==> config.mk <==
export PLATFORM = ihp-sg13g2
export DESIGN_NAME = dmem_access_ctrl
export DESIGN_NICKNAME = d
export VERILOG_FILES = /design/src/rtl/mips_pkg.sv /design/src/rtl/dmem_timeout_cnt.sv /design/src/rtl/dmem_access_ctrl.sv
export SDC_FILE = /design/constraint.sdc
export NUM_CORES = 1
export LEC_CHECK = 0
export BUFFER_PORTS_ARGS = -buffer_cell sg13g2_buf_2
export CORE_UTILIZATION = 39
export DETAILED_ROUTE_END_ITERATION = 10
export PLACE_DENSITY = 0.7
export RECOVER_POWER = 100
export SKIP_LAST_GASP = 1
export SLEW_MARGIN = 20
export SYNTH_ARGS = -nofsm -noshare
export SYNTH_HDL_FRONTEND = slang
export SYNTH_SLANG_ARGS = --single-unit
==> constraint.sdc <==
create_clock -name CLK -period 1 [get_ports CLK]
set_clock_uncertainty 0.1 [all_clocks]
set_input_delay 0.2 -clock CLK [delete_from_list [all_inputs] [get_ports CLK]]
set_output_delay 0.2 -clock CLK [all_outputs]
set_load 0.02 [all_outputs]
==> src/rtl/mips_pkg.sv <==
// Shared MIPS pipeline definitions: data-memory FSM encodings, timeout default
// and the request payload held on the data-memory bus.
package mips_pkg;

    localparam int unsigned DMEM_TIMEOUT = 16;
    localparam int unsigned DMEM_CNT_W   = 5;
    localparam int unsigned XLEN         = 32;

    localparam logic [1:0] ST_IDLE = 2'd0;
    localparam logic [1:0] ST_WAIT = 2'd1;
    localparam logic [1:0] ST_DONE = 2'd2;
    localparam logic [1:0] ST_ERR  = 2'd3;

    typedef struct packed {
        logic            we;
        logic [XLEN-1:0] addr;
        logic [XLEN-1:0] wdata;
    } dmem_req_t;

endpackage

==> src/rtl/dmem_timeout_cnt.sv <==
// Wait-cycle counter for data-memory accesses; tc_o flags the last allowed cycle.
module dmem_timeout_cnt #(
    parameter int unsigned CNT_W    = 5,
    parameter int unsigned TERMINAL = 15
) (
    input  logic clk_i,
    input  logic rst_i,
    input  logic clr_i,
    input  logic en_i,
    output logic tc_o
);

    logic [CNT_W-1:0] cnt_q;
    logic [CNT_W-1:0] cnt_d;

    always_comb begin
        cnt_d = cnt_q;
        if (clr_i) begin
            cnt_d = '0;
        end else if (en_i) begin
            cnt_d = cnt_q + CNT_W'(1);
        end
    end

    always_ff @(posedge clk_i) begin
        if (rst_i) begin
            cnt_q <= '0;
        end else begin
            cnt_q <= cnt_d;
        end
    end

    assign tc_o = (cnt_q == CNT_W'(TERMINAL));

endmodule

==> src/rtl/dmem_access_ctrl.sv <==
// MEM-stage data-memory sequencer: issues req/ack accesses, stalls and bubbles the
// pipeline while busy, and reports misaligned and timed-out accesses.
module dmem_access_ctrl
    import mips_pkg::*;
#(
    parameter int unsigned TIMEOUT_CYCLES = DMEM_TIMEOUT,
    parameter int unsigned CNT_W          = DMEM_CNT_W
) (
    input  logic            CLK,
    input  logic            RESET,
    input  logic            I_MemRead,
    input  logic            I_MemWrite,
    input  logic [XLEN-1:0] I_ADDR,
    input  logic [XLEN-1:0] I_WDATA,
    output logic            O_DMEM_REQ,
    output logic            O_DMEM_WE,
    output logic [XLEN-1:0] O_DMEM_ADDR,
    output logic [XLEN-1:0] O_DMEM_WDATA,
    input  logic            I_DMEM_ACK,
    input  logic [XLEN-1:0] I_DMEM_RDATA,
    output logic [XLEN-1:0] O_READDATA,
    output logic            O_STALL,
    output logic            O_MEMWB_BUBBLE,
    output logic            O_ALIGN_ERR,
    output logic            O_BUS_ERR
);

    logic [1:0]      state_q, state_d;
    logic            req_q, req_d;
    dmem_req_t       dreq_q, dreq_d;
    logic [XLEN-1:0] readdata_q, readdata_d;
    logic            access;
    logic            cnt_clr;
    logic            cnt_en;
    logic            cnt_tc;

    assign access = I_MemRead | I_MemWrite;

    dmem_timeout_cnt #(
        .CNT_W    (CNT_W),
        .TERMINAL (TIMEOUT_CYCLES - 1)
    ) u_timeout_cnt (
        .clk_i (CLK),
        .rst_i (RESET),
        .clr_i (cnt_clr),
        .en_i  (cnt_en),
        .tc_o  (cnt_tc)
    );

    // Next-state, memory-side register updates and pipeline control decode
    always_comb begin
        state_d        = state_q;
        req_d          = req_q;
        dreq_d         = dreq_q;
        readdata_d     = readdata_q;
        cnt_clr        = 1'b0;
        cnt_en         = 1'b0;
        O_STALL        = 1'b0;
        O_MEMWB_BUBBLE = 1'b0;
        O_ALIGN_ERR    = 1'b0;
        O_BUS_ERR      = 1'b0;

        case (state_q)
            ST_IDLE: begin
                if (access) begin
                    O_MEMWB_BUBBLE = 1'b1;
                    if (I_ADDR[1:0] != 2'b00) begin
                        O_ALIGN_ERR = 1'b1;
                    end else begin
                        O_STALL      = 1'b1;
                        req_d        = 1'b1;
                        dreq_d.we    = I_MemWrite;
                        dreq_d.addr  = {I_ADDR[XLEN-1:2], 2'b00};
                        dreq_d.wdata = I_WDATA;
                        state_d      = ST_WAIT;
                    end
                end
            end
            ST_WAIT: begin
                O_STALL        = 1'b1;
                O_MEMWB_BUBBLE = 1'b1;
                // An ACK on the terminal cycle still completes the access
                if (I_DMEM_ACK) begin
                    if (!dreq_q.we) begin
                        readdata_d = I_DMEM_RDATA;
                    end
                    req_d     = 1'b0;
                    dreq_d.we = 1'b0;
                    state_d   = ST_DONE;
                end else if (cnt_tc) begin
                    req_d     = 1'b0;
                    dreq_d.we = 1'b0;
                    state_d   = ST_ERR;
                end else begin
                    cnt_en = 1'b1;
                end
            end
            ST_DONE: begin
                cnt_clr = 1'b1;
                state_d = ST_IDLE;
            end
            ST_ERR: begin
                O_BUS_ERR      = 1'b1;
                O_MEMWB_BUBBLE = 1'b1;
                cnt_clr        = 1'b1;
                state_d        = ST_IDLE;
            end
            default: begin
                state_d = ST_IDLE;
            end
        endcase
    end

    always_ff @(posedge CLK) begin
        if (RESET) begin
            state_q    <= ST_IDLE;
            req_q      <= 1'b0;
            dreq_q     <= '0;
            readdata_q <= '0;
        end else begin
            state_q    <= state_d;
            req_q      <= req_d;
            dreq_q     <= dreq_d;
            readdata_q <= readdata_d;
        end
    end

    assign O_DMEM_REQ   = req_q;
    assign O_DMEM_WE    = dreq_q.we;
    assign O_DMEM_ADDR  = dreq_q.addr;
    assign O_DMEM_WDATA = dreq_q.wdata;
    assign O_READDATA   = readdata_q;

endmodule

Yosys cells after proc, flatten, opt, wreduce, memory -nomap -nowiden

Cells that the tools add are included.

Bits in registers: 103
Input bits: 101
Output and inout port bits: 102
Logic and storage cells: 54

Add/subtract/negate cells: 1
Eq/ne operators: 7
Mux-type cells: 26
Bitwise operators: 3
Reduce and logical (&&, ||, !) cells: 10

Operator list:

| kind                                          | count |
|---|---|
| 2-to-1 mux 65 bit                             | 2 |
| 2-to-1 mux 1 bit                              | 15 |
| AND reduction 3 bit                           | 3 |
| 2-to-1 mux 2 bit                              | 4 |
| one-hot mux 1 bit (2 select lines)            | 4 |
| one-hot mux 2 bit (3 select lines)            | 1 |
| OR reduction 2 bit                            | 3 |
| adder 5 x 1 -> 5 bit, second input constant   | 1 |
| == test 5 x 4 -> 1 bit, second input constant | 1 |
| == test 2 bit, second input constant          | 2 |
| inequality test 2 bit, second input constant  | 2 |
| AND reduction 4 bit                           | 1 |
| nonzero test 2 bit                            | 2 |
| inequality test 3 bit, second input constant  | 1 |
| == test 2 x 1 -> 1 bit, second input constant | 1 |
| zero test 2 bit                               | 1 |
| inverter 1 bit                                | 2 |
| OR 1 bit                                      | 1 |

Logic depth before layout (Yosys ltp)

Gate-level depths: netlist of run 1.

Depth after elaboration: 4
Mapped depth: 7
Gate-level depth less buffers: 4

Hierarchy

From an unflattened synthesis of run 1, not the netlist that was laid out.

Cell total of the unflattened synthesis: 479
Area, all modules: 9208.1 sq um

By module, submodules not included:

| module           | times used | cells an instance | area each (sq um) | seq. area each (sq um) |
|---|---|---|---|---|
| dmem_access_ctrl | 1          | 455               | 8778.1            | 4800.9 |
| dmem_timeout_cnt | 1          | 24                | 430.0             | 244.9 |

Worst setup path before layout of run 1

No wires, ideal clock.

Kind: reg-to-reg
Start point: register state_q[0]
End point: register dreq_q (netlist bit O_DMEM_ADDR[10])
Library setup time: 0.128 ns
Arrival time: 0.773 ns
Required time: 0.772 ns
Path slack: -0.001 ns
Cell stages (with the launch flop): 8
Buffers on the path: 3
Period minus slack after synthesis: 1.001 ns
Cells stage by stage: dfrbpq_1 -> buf_16 -> nor2_2 -> and3_1 -> buf_8 -> buf_16 -> nand2_2 -> a21oi_2

Longest elaborated chain between the ends: 2

Ends and longest elaborated chain:

| item                                 | line                    | source |
|---|---|---|
| start, declared                      | dmem_access_ctrl.sv:28  | `logic [1:0] state_q, state_d;` |
| start signal, assigned               | dmem_access_ctrl.sv:121 | `state_q <= state_d;` |
| zero test 2 bit                      | dmem_access_ctrl.sv:63  | `case (state_q)` |
| AND reduction 3 bit (no source line) | -                       |  |
| end signal, assigned                 | dmem_access_ctrl.sv:123 | `dreq_q <= dreq_d;` |
| end, declared                        | dmem_access_ctrl.sv:30  | `dmem_req_t dreq_q, dreq_d;` |

No other way between the ends.
A chain may end at the register's enable or synchronous reset.

Worst setup path in the final report of run 1

Start point: register state_q[1]
End point: output O_ALIGN_ERR

Longest elaborated chain between the ends: 2

Ends and longest elaborated chain:

| item             | line                   | source |
|---|---|---|
| zero test 2 bit  | dmem_access_ctrl.sv:63 |  |
| 2-to-1 mux 1 bit | dmem_access_ctrl.sv:63 |  |
| end, declared    | dmem_access_ctrl.sv:24 | `output logic O_ALIGN_ERR,` |

No other way between the ends.

==> reports/metrics.cfg, run 1 <==
[synth]
synth.most_common_cell=nand2_1
yosys_warnings=1
ys.flop_type=dfrbpq_1
synth.distinct_cells=29
avgSynthCellArea_sq_um=18.8
syn_area_sq_um=8980
netlist_top_cells_area=dfrbpq_1 (56%), nand2_1 (10%), a21oi_2 (9.7%), nand2_2 (7.3%), a21oi_1 (4.1%)
synth_top_area_cell=dfrbpq_1
syn-instance-count=477
ys_seq_elements=103
seq_area_frac_synth_pct=56.2
synth_common_cells=nand2_1 (129), dfrbpq_1 (103), a21oi_2 (60), nand2_2 (60), a21oi_1 (41)
synth_top_area_share_pct=56.2

[sta]
setup_viol=102
drv_fanout=1
rsz0062_at_grt=yes
max_freq_ghz=0.843
setup_slack_ps=-187
finalHoldViolCount=0
slew_headroom_pct=91.8
drv_slew=0
tightest_slew_ps=205
fin_crit_ps=1190
hold_slack_ps=37.3
fin_crit_sh_pct=119

[power_and_ir_drop]
power.density_nw_per_um2=693
ir_worst_vdd_mv=9.11
power_leakage_nw=591

[grt]
grt.total_usage_pct=9.04
grt_pass1_wl_mm=35.5
grt_max_degree=17
grt-ovfl-total=0
antenna_found_initial=0
grt_pass1_vias=5033

[floorplan]
coreArea_sq_um=22300
die_h_um=187
fp.dieW_um=187
die-area_sq_um=34900
nWellTaps=0
rows=39
io_pins=203
initial_core_util_pct=40.3

[worst_setup_path]
cp_max_fo=5
crit_path_end_kind=output pin
setup.worst_path.start_class=register
critPathKind=register to output pin
critPathArrivalTime_ps=890
worstPathRequired_ps=700

[finish]
n_fill_cell=918
antenna_cells=0
area_growth_pct=74.4
drive_gt1_share_pct=50.9
fin_util_pct=70.3
nets=1060

[job]
drv_cap=0

[hold_path]
hp-class=input port to register

[clock_tree]
cts_buffers=17
clk_latency_ps=300
clock_sinks=103
cts_max_level=4
clk_pin_slew_ps=30
cts_root_buffer=buf_8
cts_tree=built
clockBufferDepth=2

[route]
drc_errors=0
avgViaCountPerCell=5.06
first_pass_iters=4
wl_metal3_mm=10.6
drt.antenna.violating_nets=0
routedWlPerCell_um=26.3
metal2Wirelength_mm=14.2
routed-via-count=4889
routed_wl_mm=25.4
drtIter0Drc=271
wl_metal4_um=587

[status]
status=finished with violations
violations=fanout limit, setup timing

[placed_design]
io_buffer_count=200
routabilityCongestion=0.576
dp_hpwl_mm=17.3

[stage by stage]
stage	setup slack, ps	cell area, sq um	power, mW	TNS, ps	instances
final	-187	15700	10.9	-8280	966
after CTS	-213	15000	10.8	-8170	963
after detailed placement	-196	12100	6.79	-10190	829
after global routing	-236	15700	11.2	-14320	966
after global placement	-144	12000	6.77	-7740	828
after floorplan	0.509	9730	6.36	0	580
[power breakdown]
part           total [mW]  internal, mW  switching, mW
Clock                3.65          2.42           1.22
Combinational        1.39         0.768          0.617
Sequential           5.83          5.77         0.0612
[kinds of logic after synthesis]
group                  Yosys count  share of synthesized area, %
AND/OR/NAND/NOR                225                          21.7
AO/OA/AOI/OAI                  104                          14.2
flip-flops                     103                          56.2
buffers and inverters           43                          7.74
other                            2                         0.162
[registers in the layout, indices dropped and copies added, names as in the netlist]
register	cells
state_q	2
O_DMEM_WDATA	32
O_READDATA	32
O_DMEM_WE	1
u_timeout_cnt.cnt_q	5
O_DMEM_ADDR	30
O_DMEM_REQ	1
[layout make-up]
type	count	area [sq um]	share of cell area, %
repair buffers	398	5400	34.4
flip-flops and latches	103	5050	32.2
multi-input cells	329	3630	23.2
tie cells	105	762	4.86
clock buffers	17	749	4.78
clock inverters	9	49.0	0.313
inverters	5	29.0	0.185
[placed cells by master (no fill, tap or decap), drive strengths merged, types with 4 or more instances in the layout]
master | synthesis | layout
a21oi | 101 | 101
nor4 | 6 | 6
inv | 5 | 14
nor3 | 4 | 4
dfrbpq | 103 | 103
tiehi | 1 | 103
dlygate4sd3 | 0 | 94
nand2 | 189 | 189
nor2 | 9 | 9
buf | 38 | 321
[timing repair]
action | in CTS | in global routing
endpoints found under the setup margin | 100 | 105
setup buffers | 15 | 5
hold endpoints to repair | 94 | 0
hold buffers | 94 | 0
cloned | 0 | 0
pin swaps | 68 | 37
resized for setup | 54 | 103
[routing by layer]
layer	share of wire, %	vias up	global-route usage (%)
Metal1	-	2513	-
Metal2	56	2283	23.4
Metal3	42	93	13.7
Metal4	2.3	0	0.0772
Metal5	0	-	0
[critical path, cell delays in order, from the launching register on]
cell      delay, ps
dfrbpq_2        190
buf_8            80
buf_8            70
nor4_2          120
buf_2           120
[path summary, 6_finish.rpt]
| path | cells past startpoint | slack (ps) | from | end |
|---|---|---|---|---|
| max reg2reg | 7 | -130 | state_q[0] | u_timeout_cnt.cnt_q[3] |
| min | 2 | 40 | RESET | u_timeout_cnt.cnt_q[3] |
| min reg2reg | 2 | 200 | O_READDATA[0] | O_READDATA[0] |
| max | 4 | -190 | state_q[1] | O_ALIGN_ERR |
Power figures use the tool's default switching activity.
==> run 2, diff against run 1 <==
--- a/config.mk
+++ b/config.mk
@@ -14,4 +14,5 @@
 export SLEW_MARGIN = 20
 export SYNTH_ARGS = -nofsm -noshare
 export SYNTH_HDL_FRONTEND = slang
+export SYNTH_HIERARCHICAL = 1
 export SYNTH_SLANG_ARGS = --single-unit
==> reports/metrics.cfg, run 2 <==
[worst_setup_path]
worstPathRequired_ps=700
crit_chain=buf_8, buf_16, buf_1, nor2_2, buf_8
cp_common_cell=buf_8
cp_top_family=buffers and inverters
slowest_stage=dfrbpq_2
setup.worst_path.start_class=register
crit_path_end_kind=output pin
critPathKind=register to output pin
critPathArrivalTime_ps=880
max_stage_delay_ps=200
reg2reg_slack_ps=-180
cp_max_fo=5
worst-path-buf-inv=4

[sta]
rsz0062_at_grt=yes
fin_crit_ps=1180
drv_fanout=1
slew_headroom_pct=92.9
setup_slack_ps=-182
hold_slack_ps=49.5
tightest_slew_ps=177
finalHoldViolCount=0
drv_slew=0
setup_viol=105
fin_crit_sh_pct=118
max_freq_ghz=0.846

[finish]
final_common_cell=buf_1
fin_cells=897
mostFrequentLayoutCells=buf_1 (131), nor2b_1 (125), buf_2 (112), tiehi (103), dfrbpq_1 (101)
drive_gt1_share_pct=29.3
nets=991
area_growth_pct=58.4
antenna_cells=0
design_area_sq_um=14600

[job]
drv_cap=0

[floorplan]
initial_core_util_pct=39.8
coreArea_sq_um=23200
nWellTaps=0
die_h_um=189
fp.dieW_um=189
io_pins=203
rows=40
die-area_sq_um=35600

[grt]
grt_pass1_vias=4837
grt_max_degree=17
antenna_found_initial=0
grt.total_usage_pct=8.30
grt-ovfl-total=0
grt_pass1_wl_mm=33.8

[clock_tree]
clk_pin_slew_ps=30
clock_sinks=103
cts_buffers=17
clk_latency_ps=290
clockBufferDepth=2
cts_max_level=4
cts_tree=built
cts_root_buffer=buf_8

[synth]
synth.most_common_cell=nor2b_1
synth_common_cells=nor2b_1 (127), dfrbpq_1 (103), mux2_2 (54)
ys_seq_elements=103
synth.distinct_cells=27
syn-instance-count=479
synth_top_area_share_pct=54.8
netlist_top_cells_area=dfrbpq_1 (55%), nor2b_1 (13%), mux2_2 (12%), a21oi_1 (3.5%), o21ai_1 (3.3%)
syn_area_sq_um=9210
seq_area_frac_synth_pct=54.8
avgSynthCellArea_sq_um=19.2
yosys_warnings=4
ys.flop_type=dfrbpq_1
synth_top_area_cell=dfrbpq_1

[route]
routedWlPerCell_um=25.1
routed_wl_mm=22.5
routed-via-count=4466
drt.antenna.violating_nets=0
first_pass_iters=4
drc_errors=0
avgViaCountPerCell=4.98
drtIter0Drc=202

[placed_design]
io_buffer_count=200
dp_hpwl_mm=17.0
placed_cell_area_sq_um=12600
post-place-cells=823
routabilityCongestion=0.584

[status]
violations=fanout limit, setup timing
status=finished with violations

[power_and_ir_drop]
total_power_mw=10.8
ir_worst_vdd_mv=8.76
power.density_nw_per_um2=741
power_leakage_nw=667

[hold_path]
hp-class=input port to register

-- run 2: changes by cell type after synthesis, moves of 8 or more --
cell / before / now
mux2_2: 0 / 54
nor2b_1: 1 / 127
nand2_1: 129 / 4
mux2_1: 0 / 8
o21ai_1: 2 / 34
buf_1: 15 / 33
nand3_1: 3 / 33
a21oi_2: 60 / 0
nand2_2: 60 / 0
-- run 2: repair_timing --
| item | CTS | global route |
|---|---|---|
| endpoints found under the setup margin | 104 | 106 |
| hold endpoints to repair | 32 | 0 |
| gates resized for setup | 44 | 27 |
| gates cloned | 0 | 0 |
| hold buffers | 32 | 0 |
| setup buffers | 11 | 8 |
| pin swaps | 60 | 47 |
-- run 2: cell type report --
cell class / instances / area (sq um)
repair buffers: 335 / 4230
inverters: 1 / 5.44
multi-input cells: 327 / 3740
flip-flops and latches: 103 / 5050
tie cells: 105 / 762
fillers: 1164 / 8570
clock buffers: 17 / 749
clock inverters: 9 / 49.0
-- run 2: power by group --
group | internal, mW | switching [mW]
Sequential | 5.78 | 0.0554
Clock | 2.42 | 1.20
Combinational | 0.798 | 0.554
-- run 2: path summary, 6_finish.rpt --
| path | cells after the start | end | start |
|---|---|---|---|
| worst max-delay path | 5 | O_STALL | state_q[1] |
| worst min-delay path | 3 | state_q[0] | I_DMEM_ACK |
| worst max register to register | 6 | O_DMEM_ADDR[24] | state_q[0] |
| worst min register to register | 2 | O_READDATA[16] | O_READDATA[16] |
-- run 2: worst reg2reg max path: cells and delay by family, from the launching register on --
kind / cells / stage delay, ps
buf+inv: 3 / 270
flops: 1 / 190
mux: 1 / 170
simple gates: 2 / 320
-- run 2: per-stage QoR --
stage               TNS, ps  worst slack (ps)  utilization [%]
global route         -20130              -247             63.0
global placement     -17930              -273             54.4
detailed placement   -19180              -273             54.4
CTS                  -11150              -177             62.6
finish               -13340              -182             63.0
floorplan             -9460              -167                -
-- run 2: cell families after synthesis --
family,Yosys count,synth area share (%)
multiplexers,62,13.3
XOR/XNOR,4,0.631
AND/OR/NAND/NOR,190,18.7
buffers and inverters,46,5.26
other,3,0.236
flip-flops,103,54.8
AO/OA/AOI/OAI,71,7.05
-- run 2: routing by layer --
metal,wire length [um],track usage (%),vias up
Metal1,-,-,2418
Metal2,12300,20.9,1978
Metal3,9900,13.1,70
Metal4,307,0.0628,0
Metal5,0,0,-
